===== src/rtl/rr_mux4_pkg.sv =====
// Shared constants for the four-source round-robin mux arbiter.
// Latency: n/a (types and helpers only).
// Backpressure: n/a.
package rr_mux4_pkg;

  localparam int NUM_SRC = 4;

  localparam logic IDLE  = 1'b0;
  localparam logic GRANT = 1'b1;

  localparam logic [1:0] SEL_A = 2'd0;
  localparam logic [1:0] SEL_B = 2'd1;
  localparam logic [1:0] SEL_C = 2'd2;
  localparam logic [1:0] SEL_D = 2'd3;

  function automatic logic [NUM_SRC-1:0] onehot4(input logic [1:0] idx);
    logic [NUM_SRC-1:0] v;
    v      = '0;
    v[idx] = 1'b1;
    return v;
  endfunction

endpackage


===== src/rtl/rr_mux4_arbiter_pick.sv =====
// Round-robin pick: first set req bit scanning ptr+1, ptr+2, ptr+3, ptr.
// Latency: combinational.
// Backpressure: none.
module rr_pick4
  import rr_mux4_pkg::*;
(
  input  logic [NUM_SRC-1:0] req,
  input  logic [1:0]         ptr,
  output logic               any,
  output logic [1:0]         idx
);

  // Scan from lowest to highest priority so the nearest candidate wins last.
  always_comb begin
    logic [1:0] cand;
    cand = '0;
    any  = 1'b0;
    idx  = ptr;
    for (int k = NUM_SRC; k >= 1; k--) begin
      cand = ptr + 2'(k);
      if (req[cand]) begin
        any = 1'b1;
        idx = cand;
      end
    end
  end

endmodule


===== src/rtl/rr_mux4_arbiter.sv =====
// Round-robin arbiter owning a shared 4:1 mux; grants bursts of up to MAX_BURST beats.
// Latency: grant one cycle after req; data path y is combinational on the registered select.
// Backpressure: out_ready low holds owner, select and beat count; only accepted beats count.
module rr_mux4_arbiter
  import rr_mux4_pkg::*;
#(
  parameter int WIDTH     = 8,
  parameter int MAX_BURST = 4
) (
  input  logic               clk,
  input  logic               rst,
  input  logic [NUM_SRC-1:0] req,
  input  logic [WIDTH-1:0]   a,
  input  logic [WIDTH-1:0]   b,
  input  logic [WIDTH-1:0]   c,
  input  logic [WIDTH-1:0]   d,
  input  logic               out_ready,
  output logic [NUM_SRC-1:0] gnt,
  output logic               s0,
  output logic               s1,
  output logic [WIDTH-1:0]   y,
  output logic               out_valid,
  output logic               busy
);

  localparam int              CNT_W     = $clog2(MAX_BURST) + 1;
  localparam logic [CNT_W-1:0] LAST_BEAT = CNT_W'(MAX_BURST - 1);

  logic             state;
  logic [1:0]       sel;
  logic [1:0]       ptr;
  logic [CNT_W-1:0] cnt;

  logic       owner_req;
  logic       accept;
  logic       grant_done;
  logic [1:0] pick_ptr;
  logic       pick_any;
  logic [1:0] pick_idx;

  assign owner_req  = req[sel];
  assign out_valid  = (state == GRANT) && owner_req;
  assign accept     = out_valid && out_ready;
  assign grant_done = (state == GRANT) && (!owner_req || (accept && (cnt == LAST_BEAT)));

  // On release the pointer becomes the current owner in the same edge, so
  // arbitrate against sel directly instead of waiting for ptr to update.
  assign pick_ptr = (state == GRANT) ? sel : ptr;

  rr_pick4 u_pick (
    .req (req),
    .ptr (pick_ptr),
    .any (pick_any),
    .idx (pick_idx)
  );

  always_ff @(posedge clk) begin
    if (rst) begin
      state <= IDLE;
      gnt   <= '0;
      sel   <= SEL_A;
      cnt   <= '0;
      ptr   <= SEL_D;
    end else if (state == IDLE) begin
      if (pick_any) begin
        state <= GRANT;
        gnt   <= onehot4(pick_idx);
        sel   <= pick_idx;
        cnt   <= '0;
      end
    end else begin
      if (grant_done) begin
        ptr <= sel;
        if (pick_any) begin
          gnt <= onehot4(pick_idx);
          sel <= pick_idx;
          cnt <= '0;
        end else begin
          state <= IDLE;
          gnt   <= '0;
        end
      end else if (accept) begin
        cnt <= cnt + CNT_W'(1);
      end
    end
  end

  always_comb begin
    y = a;
    case (sel)
      SEL_A: y = a;
      SEL_B: y = b;
      SEL_C: y = c;
      SEL_D: y = d;
    endcase
  end

  assign s0   = sel[0];
  assign s1   = sel[1];
  assign busy = (state == GRANT);

endmodule


===== config.mk =====
export PLATFORM = ihp-sg13g2
export DESIGN_NAME = rr_mux4_arbiter
export DESIGN_NICKNAME = d
export VERILOG_FILES = /design/src/rtl/rr_mux4_pkg.sv /design/src/rtl/rr_mux4_arbiter_pick.sv /design/src/rtl/rr_mux4_arbiter.sv
export SDC_FILE = /design/constraint.sdc
export NUM_CORES = 1
export LEC_CHECK = 0
export BUFFER_PORTS_ARGS = -buffer_cell sg13g2_buf_4
export CAP_MARGIN = 40
export CELL_PAD_IN_SITES_DETAIL_PLACEMENT = 0
export CELL_PAD_IN_SITES_GLOBAL_PLACEMENT = 1
export CORE_UTILIZATION = 33
export CTS_CLUSTER_DIAMETER = 30
export DETAILED_ROUTE_END_ITERATION = 10
export GPL_TIMING_DRIVEN = 1
export PLACE_DENSITY = 0.84
export SYNTH_ARGS = -nofsm -noshare
export SYNTH_HDL_FRONTEND = slang
export SYNTH_SLANG_ARGS = --single-unit

===== constraint.sdc =====
create_clock -name clk -period 1.35 [get_ports clk]
set_input_delay 0.27 -clock clk [delete_from_list [all_inputs] [get_ports clk]]
set_output_delay 0.27 -clock clk [all_outputs]
set_load 0.01 [all_outputs]

==> impl_metrics.yaml, run 1 <==
outcome:
  outcome: "finished clean"
clocking:
  clk_latency_ps: 170
  clk_pin_slew_worst_paths_ps: 40
  root_buffer: "buf_4"
  clk_path_buf_depth: 2
  cts_setup_buffers: 0
  cts_sinks: 12
  cts_tree: "done"
  htreeDepth: 1
  cts_buffers: 3
synth:
  synth.most_common_cell: "o21ai_1"
  netlist_area_mm2: 0.00171
  yosysUniqueCellTypes: 24
  synth_ff_type: "dfrbpq_1"
  syn_avg_cell_area_um2: 17.2
  ys_warn_count: 1
  postSynthCellCount: 99
  yosysTopAreaCellShare_pct: 34.5
  ys_top_cells_by_area: "dfrbpq_1, mux4_1, o21ai_1"
  synth-seq-cells: 12
  synth_largest_area_cell: "dfrbpq_1"
  synth_seq_area_share_pct: 34.5
  synth_common_cells: "o21ai_1, dfrbpq_1, mux4_1"
worst_setup_path:
  worstPathMaxFanout: 7
  cpMostUsedCell: "buf_4"
  critPathSlowestCell: "mux4_1"
  reg2reg_from: "busy$_SDFF_PP0_"
  timing.rr.end: "gnt[2]$_SDFFE_PP0P_"
  crit_family: "buffers and inverters"
  worstSetupPathType: "flip-flop to output pin"
  end_kind: "output pin"
  startpoint: "sel[1]$_SDFFE_PP0P_"
  crit_end: "y[3]"
  crit_chain: "buf_4 -> buf_4 -> mux4_1 -> buf_4"
  cpPeakStageDelay_ps: 240
  rrSetupSlack_ps: 130
  cp.required_ps: 1080
  cp-start-kind: "flip-flop"
  rr_worst_depth: 5
  path_depth: 4
  arrival_ps: 1000
  crit_buf_inv: 3
grt:
  grt_pass1_wl_um: 6990
  grt_max_degree: 9
  overflow: 0
  antenna_found_initial: 0
  grt_pass1_vias: 1025
  track_usage_pct: 5.47
floorplan:
  die_h_um: 107
  start_util_pct: 35.0
  core_region_area_mm2: 0.00487
  dieArea_mm2: 0.0114
  pin_count: 55
  rows: 18
  tap_cells: 0
  die_w_um: 107
route:
  vias_per_cell: 5.72
  drt_iter0_drc: 59
  route.detailed.drc: 0
  via_count: 967
  first_pass_iters: 4
  antenna_left: 0
  detail_route.wl_per_cell_um: 26.3
  wl_um: 4450
finish:
  nets: 210
  n_antenna_cell: 0
  area_delta_synth_final_pct: 53.8
  final_area_mm2: 0.00262
  drive_gt1_share_pct: 36.1
  fin_util_pct: 53.9
timing:
  drv_fanout: 0
  hold_slack_ps: 251
  final.setup.tns_ps: 0
  slew_headroom_pct: 89.7
  rsz0062_at_grt: "false"
  fmax_mhz: 788
  tightest_slew_ps: 258
  drv_slew: 0
  fin_crit_sh_pct: 94.0
  setup_viol: 0
  hold_viol_final: 0
  skew_ps: 0.902
  fin_crit_ps: 1270
power_and_ir_drop:
  p_per_area_mw_per_mm2: 453
  ir_drop_mv: 4.06
  p_leak_nw: 160
place:
  gp_congestion: 0.494
  port_buffers: 54
  dpl_cell_area_mm2: 0.00257
  dpl.hpwl_um: 3900
hold_path:
  hold_path_class: "input pin to flip-flop"
  whs_path_depth: 2
job:
  maxCapViolCount: 0
==> stage by stage <==
stage | power (mW) | worst slack (ps) | cells
after CTS | 1.19 | 25.7 | 169
final | 1.19 | 80.9 | 169
after floorplan | 0.830 | 304 | 110
after global placement | 1.03 | 156 | 166
after global routing | 1.25 | 13.1 | 169
after detailed placement | 1.03 | 109 | 166
==> layer usage <==
metal	vias up	wire, um	GRT usage, %
Metal5	-	0	0
Metal4	0	56	0
Metal3	16	2260	9.12
Metal2	443	2130	13.2
Metal1	508	-	-
==> what timing repair did <==
item | 4_1_cts | 5_1_grt
gates cloned | 0 | 0
pin swaps | 0 | 0
resized for setup | 2 | 1
endpoints found under the setup margin | 6 | 7
hold buffers | 0 | 0
==> logic make-up (layout without fill, tap and decap cells) <==
kind of cell | after synthesis | after routing | synth area share, %
DFF | 12 | 12 | 34.5
and+or+nand+nor | 35 | 35 | 19.4
other | 1 | 12 | 0.426
muxes | 15 | 15 | 26.5
AOI/OAI and AO/OA | 24 | 24 | 13.7
buffers and inverters | 12 | 71 | 5.53
==> placed cells by master (no fill, tap or decap), drive strengths merged <==
| cell type | instances |
|---|---|
| buf | 64 |
| o21ai | 14 |
| tiehi | 12 |
| dfrbpq | 12 |
| mux4 | 9 |
| nor2 | 8 |
| inv | 7 |
| mux2 | 6 |
| nand3b | 6 |
| nor2b | 5 |
| nand2 | 5 |
| a21oi | 4 |
| a22oi | 3 |
| a21o | 3 |
| nand3 | 2 |
| nand2b | 2 |
| or2 | 2 |
| and2 | 1 |
| nor4 | 1 |
| nand4 | 1 |
| nor3 | 1 |
| and3 | 1 |
==> final cells by class <==
| type | instances | area (um2) |
|---|---|---|
| Clock buffer | 3 | 43.5 |
| Fill cell | 280 | 2240 |
| Inverter | 7 | 38.1 |
| Multi-Input combinational cell | 74 | 1020 |
| Sequential cell | 12 | 590 |
| Tie cell | 12 | 87.1 |
| Timing Repair Buffer | 61 | 849 |
==> report_power, final <==
group          switching [mW]  internal [mW]
combinational           0.183          0.300
sequential             0.0238          0.526
clock                  0.0722         0.0817
==> registers in the layout, summed over array words and instances (netlist names) <==
name  cells
busy      1
cnt       3
sel       2
ptr       2
gnt       4
==> worst min path at each step <==
stage / startpoint / end
5_1_grt: rst / cnt[1]$_SDFFE_PP0P_
6_report: rst / cnt[1]$_SDFFE_PP0P_
3_3_place_gp: cnt[2]$_SDFFE_PP0P_ / cnt[2]$_SDFFE_PP0P_
4_1_cts: rst / cnt[1]$_SDFFE_PP0P_
3_5_place_dp: cnt[2]$_SDFFE_PP0P_ / cnt[2]$_SDFFE_PP0P_
2_1_floorplan: cnt[2]$_SDFFE_PP0P_ / cnt[2]$_SDFFE_PP0P_
(Power assumes the default switching activity.)
==> inputs of run 2 (changes only) <==
CORE_MARGIN = 20   (was not set)
SETUP_SLACK_MARGIN = 0.4   (was not set)
==> impl_metrics.yaml, run 2 (synthesized netlist as in run 1, its figures left out) <==
outcome:
  outcome: "finished clean"
route:
  wl_um: 4820
  route.detailed.drc: 0
  antenna_left: 0
  drt_iter0_drc: 36
  first_pass_iters: 4
  via_count: 1014
  detail_route.wl_per_cell_um: 25.9
  vias_per_cell: 5.45
clocking:
  clk_pin_slew_worst_paths_ps: 50
  clk_latency_ps: 170
  ctsHoldBuffers: 0
  cts_tree: "done"
  cts_buffers: 3
  clk_path_buf_depth: 2
  root_buffer: "buf_4"
  cts_sinks: 12
  htreeDepth: 1
timing:
  fin_crit_sh_pct: 87.4
  skew_ps: 0.449
  setup_viol: 0
  fin_crit_ps: 1180
  hold_viol_final: 0
  final.setup.tns_ps: 0
  tightest_slew_ps: 283
  drv_fanout: 0
  drv_slew: 0
  fmax_mhz: 848
  rsz0062_at_grt: "true"
  slew_headroom_pct: 88.7
grt:
  grt_pass1_vias: 1047
  overflow: 0
  antenna_found_initial: 0
  grt_pass1_wl_um: 7170
  track_usage_pct: 5.23
  grt_max_degree: 9
worst_setup_path:
  cp.required_ps: 1080
  worstPathMaxFanout: 4
  critPathSlowestCell: "dfrbpq_2"
  end_kind: "output pin"
  worstSetupPathType: "flip-flop to output pin"
  crit_chain: "mux2_1 -> a22oi_1 -> inv_1 -> buf_4"
  crit_family: "flip-flops"
  arrival_ps: 910
  crit_buf_inv: 2
  cpPeakStageDelay_ps: 220
  cp-start-kind: "flip-flop"
hold_path:
  hold_path_class: "input pin to flip-flop"
power_and_ir_drop:
  p_leak_nw: 149
  p_per_area_mw_per_mm2: 455
  ir_drop_mv: 4.06
place:
  dpl.hpwl_um: 4000
  port_buffers: 54
  gp_congestion: 0.603
  dp.cells: 166
finish:
  top_regs: "gnt (4), cnt (3)"
  fin_util_pct: 59.4
  area_delta_synth_final_pct: 69.6
  final_common_cell: "buf_4"
  mostFrequentLayoutCells: "buf_4, o21ai_1, buf_1"
  largest_reg_flops: 4
  fill_cells: 262
  n_antenna_cell: 0
  top_register: "gnt"
  finalNonFillerCells: 186
  drive_gt1_share_pct: 41.4
  nets: 226
floorplan:
  start_util_pct: 35.0
  dieArea_mm2: 0.0125
  core_region_area_mm2: 0.00487
  pin_count: 55
  rows: 18
  tap_cells: 0
  die_w_um: 112
  die_h_um: 112
job:
  maxCapViolCount: 0
## run 2: changes by cell type in the layout (fill, tap and decap cells not counted), moves of 2 or more
cell,delta
buf_1,+8
mux2_2,+2
buf_2,+4
buf_4,-2
mux2_1,-2
dfrbpq_1,-2
dfrbpq_2,+2
buf_8,+6
## run 2: stage by stage
step	total power [mW]	cell area (um2)	worst slack [ps]	hold WS [ps]
2_1_floorplan	0.831	1790	333	265
3_3_place_gp	1.03	2570	166	285
3_5_place_dp	1.04	2570	160	282
4_1_cts	1.30	2850	180	236
5_1_grt	1.37	2890	91.8	230
6_report	1.31	2890	170	240
## run 2: layout make-up
| type | count | area (um2) | area share, % |
|---|---|---|---|
| clock buffers | 4 | 50.8 | 1.76 |
| tie cells | 12 | 87.1 | 3.01 |
| inverters | 7 | 38.1 | 1.32 |
| multi-input cells | 74 | 1030 | 35.6 |
| repair buffers | 77 | 1090 | 37.8 |
| flip-flops and latches | 12 | 593 | 20.5 |
## run 2: per-layer routing
layer	vias up	wire (um)	GRT usage, %
Metal5	-	0	0
Metal4	0	36	0
Metal2	458	2390	12.6
Metal3	14	2400	8.78
Metal1	542	-	-
## run 2: power by group
group	total, mW	internal, mW	switching [mW]
combinational	0.595	0.384	0.210
sequential	0.553	0.528	0.0245
clock	0.168	0.0901	0.0774
total	1.31	1.00	0.312
## run 2: final timing paths
| kind | from | to | slack, ps | cells after the start |
|---|---|---|---|---|
| max | sel[1]$_SDFFE_PP0P_ | out_valid | 170 | 4 |
| min | rst | cnt[0]$_SDFFE_PP0P_ | 240 | 2 |
| max reg2reg | sel[1]$_SDFFE_PP0P_ | gnt[2]$_SDFFE_PP0P_ | 180 | 6 |
| min reg2reg | cnt[2]$_SDFFE_PP0P_ | cnt[2]$_SDFFE_PP0P_ | 300 | 2 |
## run 2: timing repair
item                                    in CTS  in global routing
setup buffers                               13                  3
resized for setup                           19                  5
endpoints found under the setup margin      21                 21
pin swaps                                   10                  9
endpoints found under the hold margin        0                  0
==> inputs of run 3 (changes only) <==
--- a/config.mk
+++ b/config.mk
@@ -8,3 +8,2 @@
 export BUFFER_PORTS_ARGS = -buffer_cell sg13g2_buf_4
-export CAP_MARGIN = 40
 export CELL_PAD_IN_SITES_DETAIL_PLACEMENT = 0
--- a/constraint.sdc
+++ b/constraint.sdc
@@ -3,2 +3,2 @@
 set_output_delay 0.27 -clock clk [all_outputs]
-set_load 0.01 [all_outputs]
+set_load 0.02 [all_outputs]
==> impl_metrics.yaml, run 3 (synthesized netlist as in run 1, its figures left out) <==
grt:
  grt_pass1_wl_um: 6960
  antenna_found_initial: 0
  track_usage_pct: 5.09
  overflow: 0
  grt_pass1_vias: 996
  grt_max_degree: 8
timing:
  slew_headroom_pct: 92.1
  setup_ws_ps: 173
  rsz0062_at_grt: "true"
  skew_ps: 6.89
  fin_crit_sh_pct: 87.2
  hold_slack_ps: 239
  setup_viol: 0
  hold_viol_final: 0
  fin_crit_ps: 1180
  final.setup.tns_ps: 0
  drv_slew: 0
  fmax_mhz: 849
  drv_fanout: 0
  tightest_slew_ps: 197
job:
  maxCapViolCount: 0
worst_setup_path:
  end_kind: "output pin"
  worstPathMaxFanout: 7
  arrival_ps: 910
  cp.required_ps: 1080
  worstSetupPathType: "flip-flop to output pin"
  cp-start-kind: "flip-flop"
clocking:
  htreeDepth: 1
  root_buffer: "buf_4"
  clk_latency_ps: 170
  cts_sinks: 12
  ctsHoldBuffers: 0
  cts_buffers: 3
  clk_pin_slew_worst_paths_ps: 50
  cts_tree: "done"
  clk_path_buf_depth: 2
finish:
  mostFrequentLayoutCells: "buf_4, buf_1, o21ai_1"
  top_regs: "gnt (4), cnt (3)"
  n_antenna_cell: 0
  fill_cells: 268
  register_area_um2: 593
  top_register: "gnt"
  multi_input_area_mm2: 0.00102
  nets: 227
  final_common_cell: "buf_4"
  area_delta_synth_final_pct: 66.3
  largest_reg_flops: 4
  drive_gt1_share_pct: 39.0
route:
  first_pass_iters: 4
  wl_metal4_um: 141
  wl_um: 4730
  wl_metal2_um: 2130
  wl_metal3_um: 2460
  antenna_left: 0
  via_count: 1016
  route.detailed.drc: 0
  drt_iter0_drc: 42
  vias_per_cell: 5.43
  detail_route.wl_per_cell_um: 25.3
floorplan:
  dieArea_mm2: 0.0125
  tap_cells: 0
  pin_count: 55
  core_region_area_mm2: 0.00487
  die_w_um: 112
  die_h_um: 112
  rows: 18
  start_util_pct: 35.0
place:
  port_buffers: 54
  dpl.hpwl_um: 3990
  gp_congestion: 0.597
  place_ws_ps: 117
hold_path:
  hold_path_class: "input pin to flip-flop"
outcome:
  outcome: "finished clean"
power_and_ir_drop:
  ir_drop_mv: 3.92
  p_per_area_mw_per_mm2: 464
  p_leak_nw: 150
==> run 3: where the power goes <==
group          switching (mW)  total [mW]  internal [mW]
logic                   0.239       0.599          0.361
registers              0.0205       0.548          0.528
clock network          0.0777       0.168         0.0901
==> run 3: area by class of cell <==
| class | instances | share of cell area, % |
|---|---|---|
| inverters | 7 | 1.34 |
| repair buffers | 78 | 36.8 |
| tie cells | 12 | 3.07 |
| clock buffers | 4 | 1.79 |
| flip-flops and latches | 12 | 20.9 |
| multi-input cells | 74 | 36.1 |
==> run 3: worst max-delay path: stages, from the launching register on <==
cell      delay [ps]
dfrbpq_2         230
buf_2            100
buf_8             90
mux4_1           230
buf_4             90
==> run 3: worst paths after layout <==
| path | from | end | slack, ps | cells after the start |
|---|---|---|---|---|
| setup / recovery | sel[1]$_SDFFE_PP0P_ | y[5] | 170 | 4 |
| hold / removal | rst | cnt[1]$_SDFFE_PP0P_ | 240 | 2 |
| setup reg to reg | sel[1]$_SDFFE_PP0P_ | gnt[2]$_SDFFE_PP0P_ | 210 | 6 |
| hold reg to reg | cnt[2]$_SDFFE_PP0P_ | cnt[2]$_SDFFE_PP0P_ | 290 | 2 |
==> run 3: repair_timing <==
action | CTS | global route
gates resized for setup | 14 | 3
pin swaps | 6 | 4
setup buffers | 12 | 5
setup endpoints to repair | 22 | 21
cloned | 0 | 0
==> run 3: metrics by stage <==
step	total power [mW]	instances	util, %	instance area (um2)
floorplan	0.866	110	-	1790
global placement	1.06	166	52.8	2570
detailed placement	1.07	166	52.8	2570
CTS	1.30	182	57.2	2790
global route	1.37	187	58.3	2840
finish	1.32	187	58.3	2840
==> run 3: routing by layer <==
layer   share of wire (%)  GRT usage (%)
Metal5                  0              0
Metal3                 52           8.86
Metal2                 45           11.9
Metal4                3.0              0
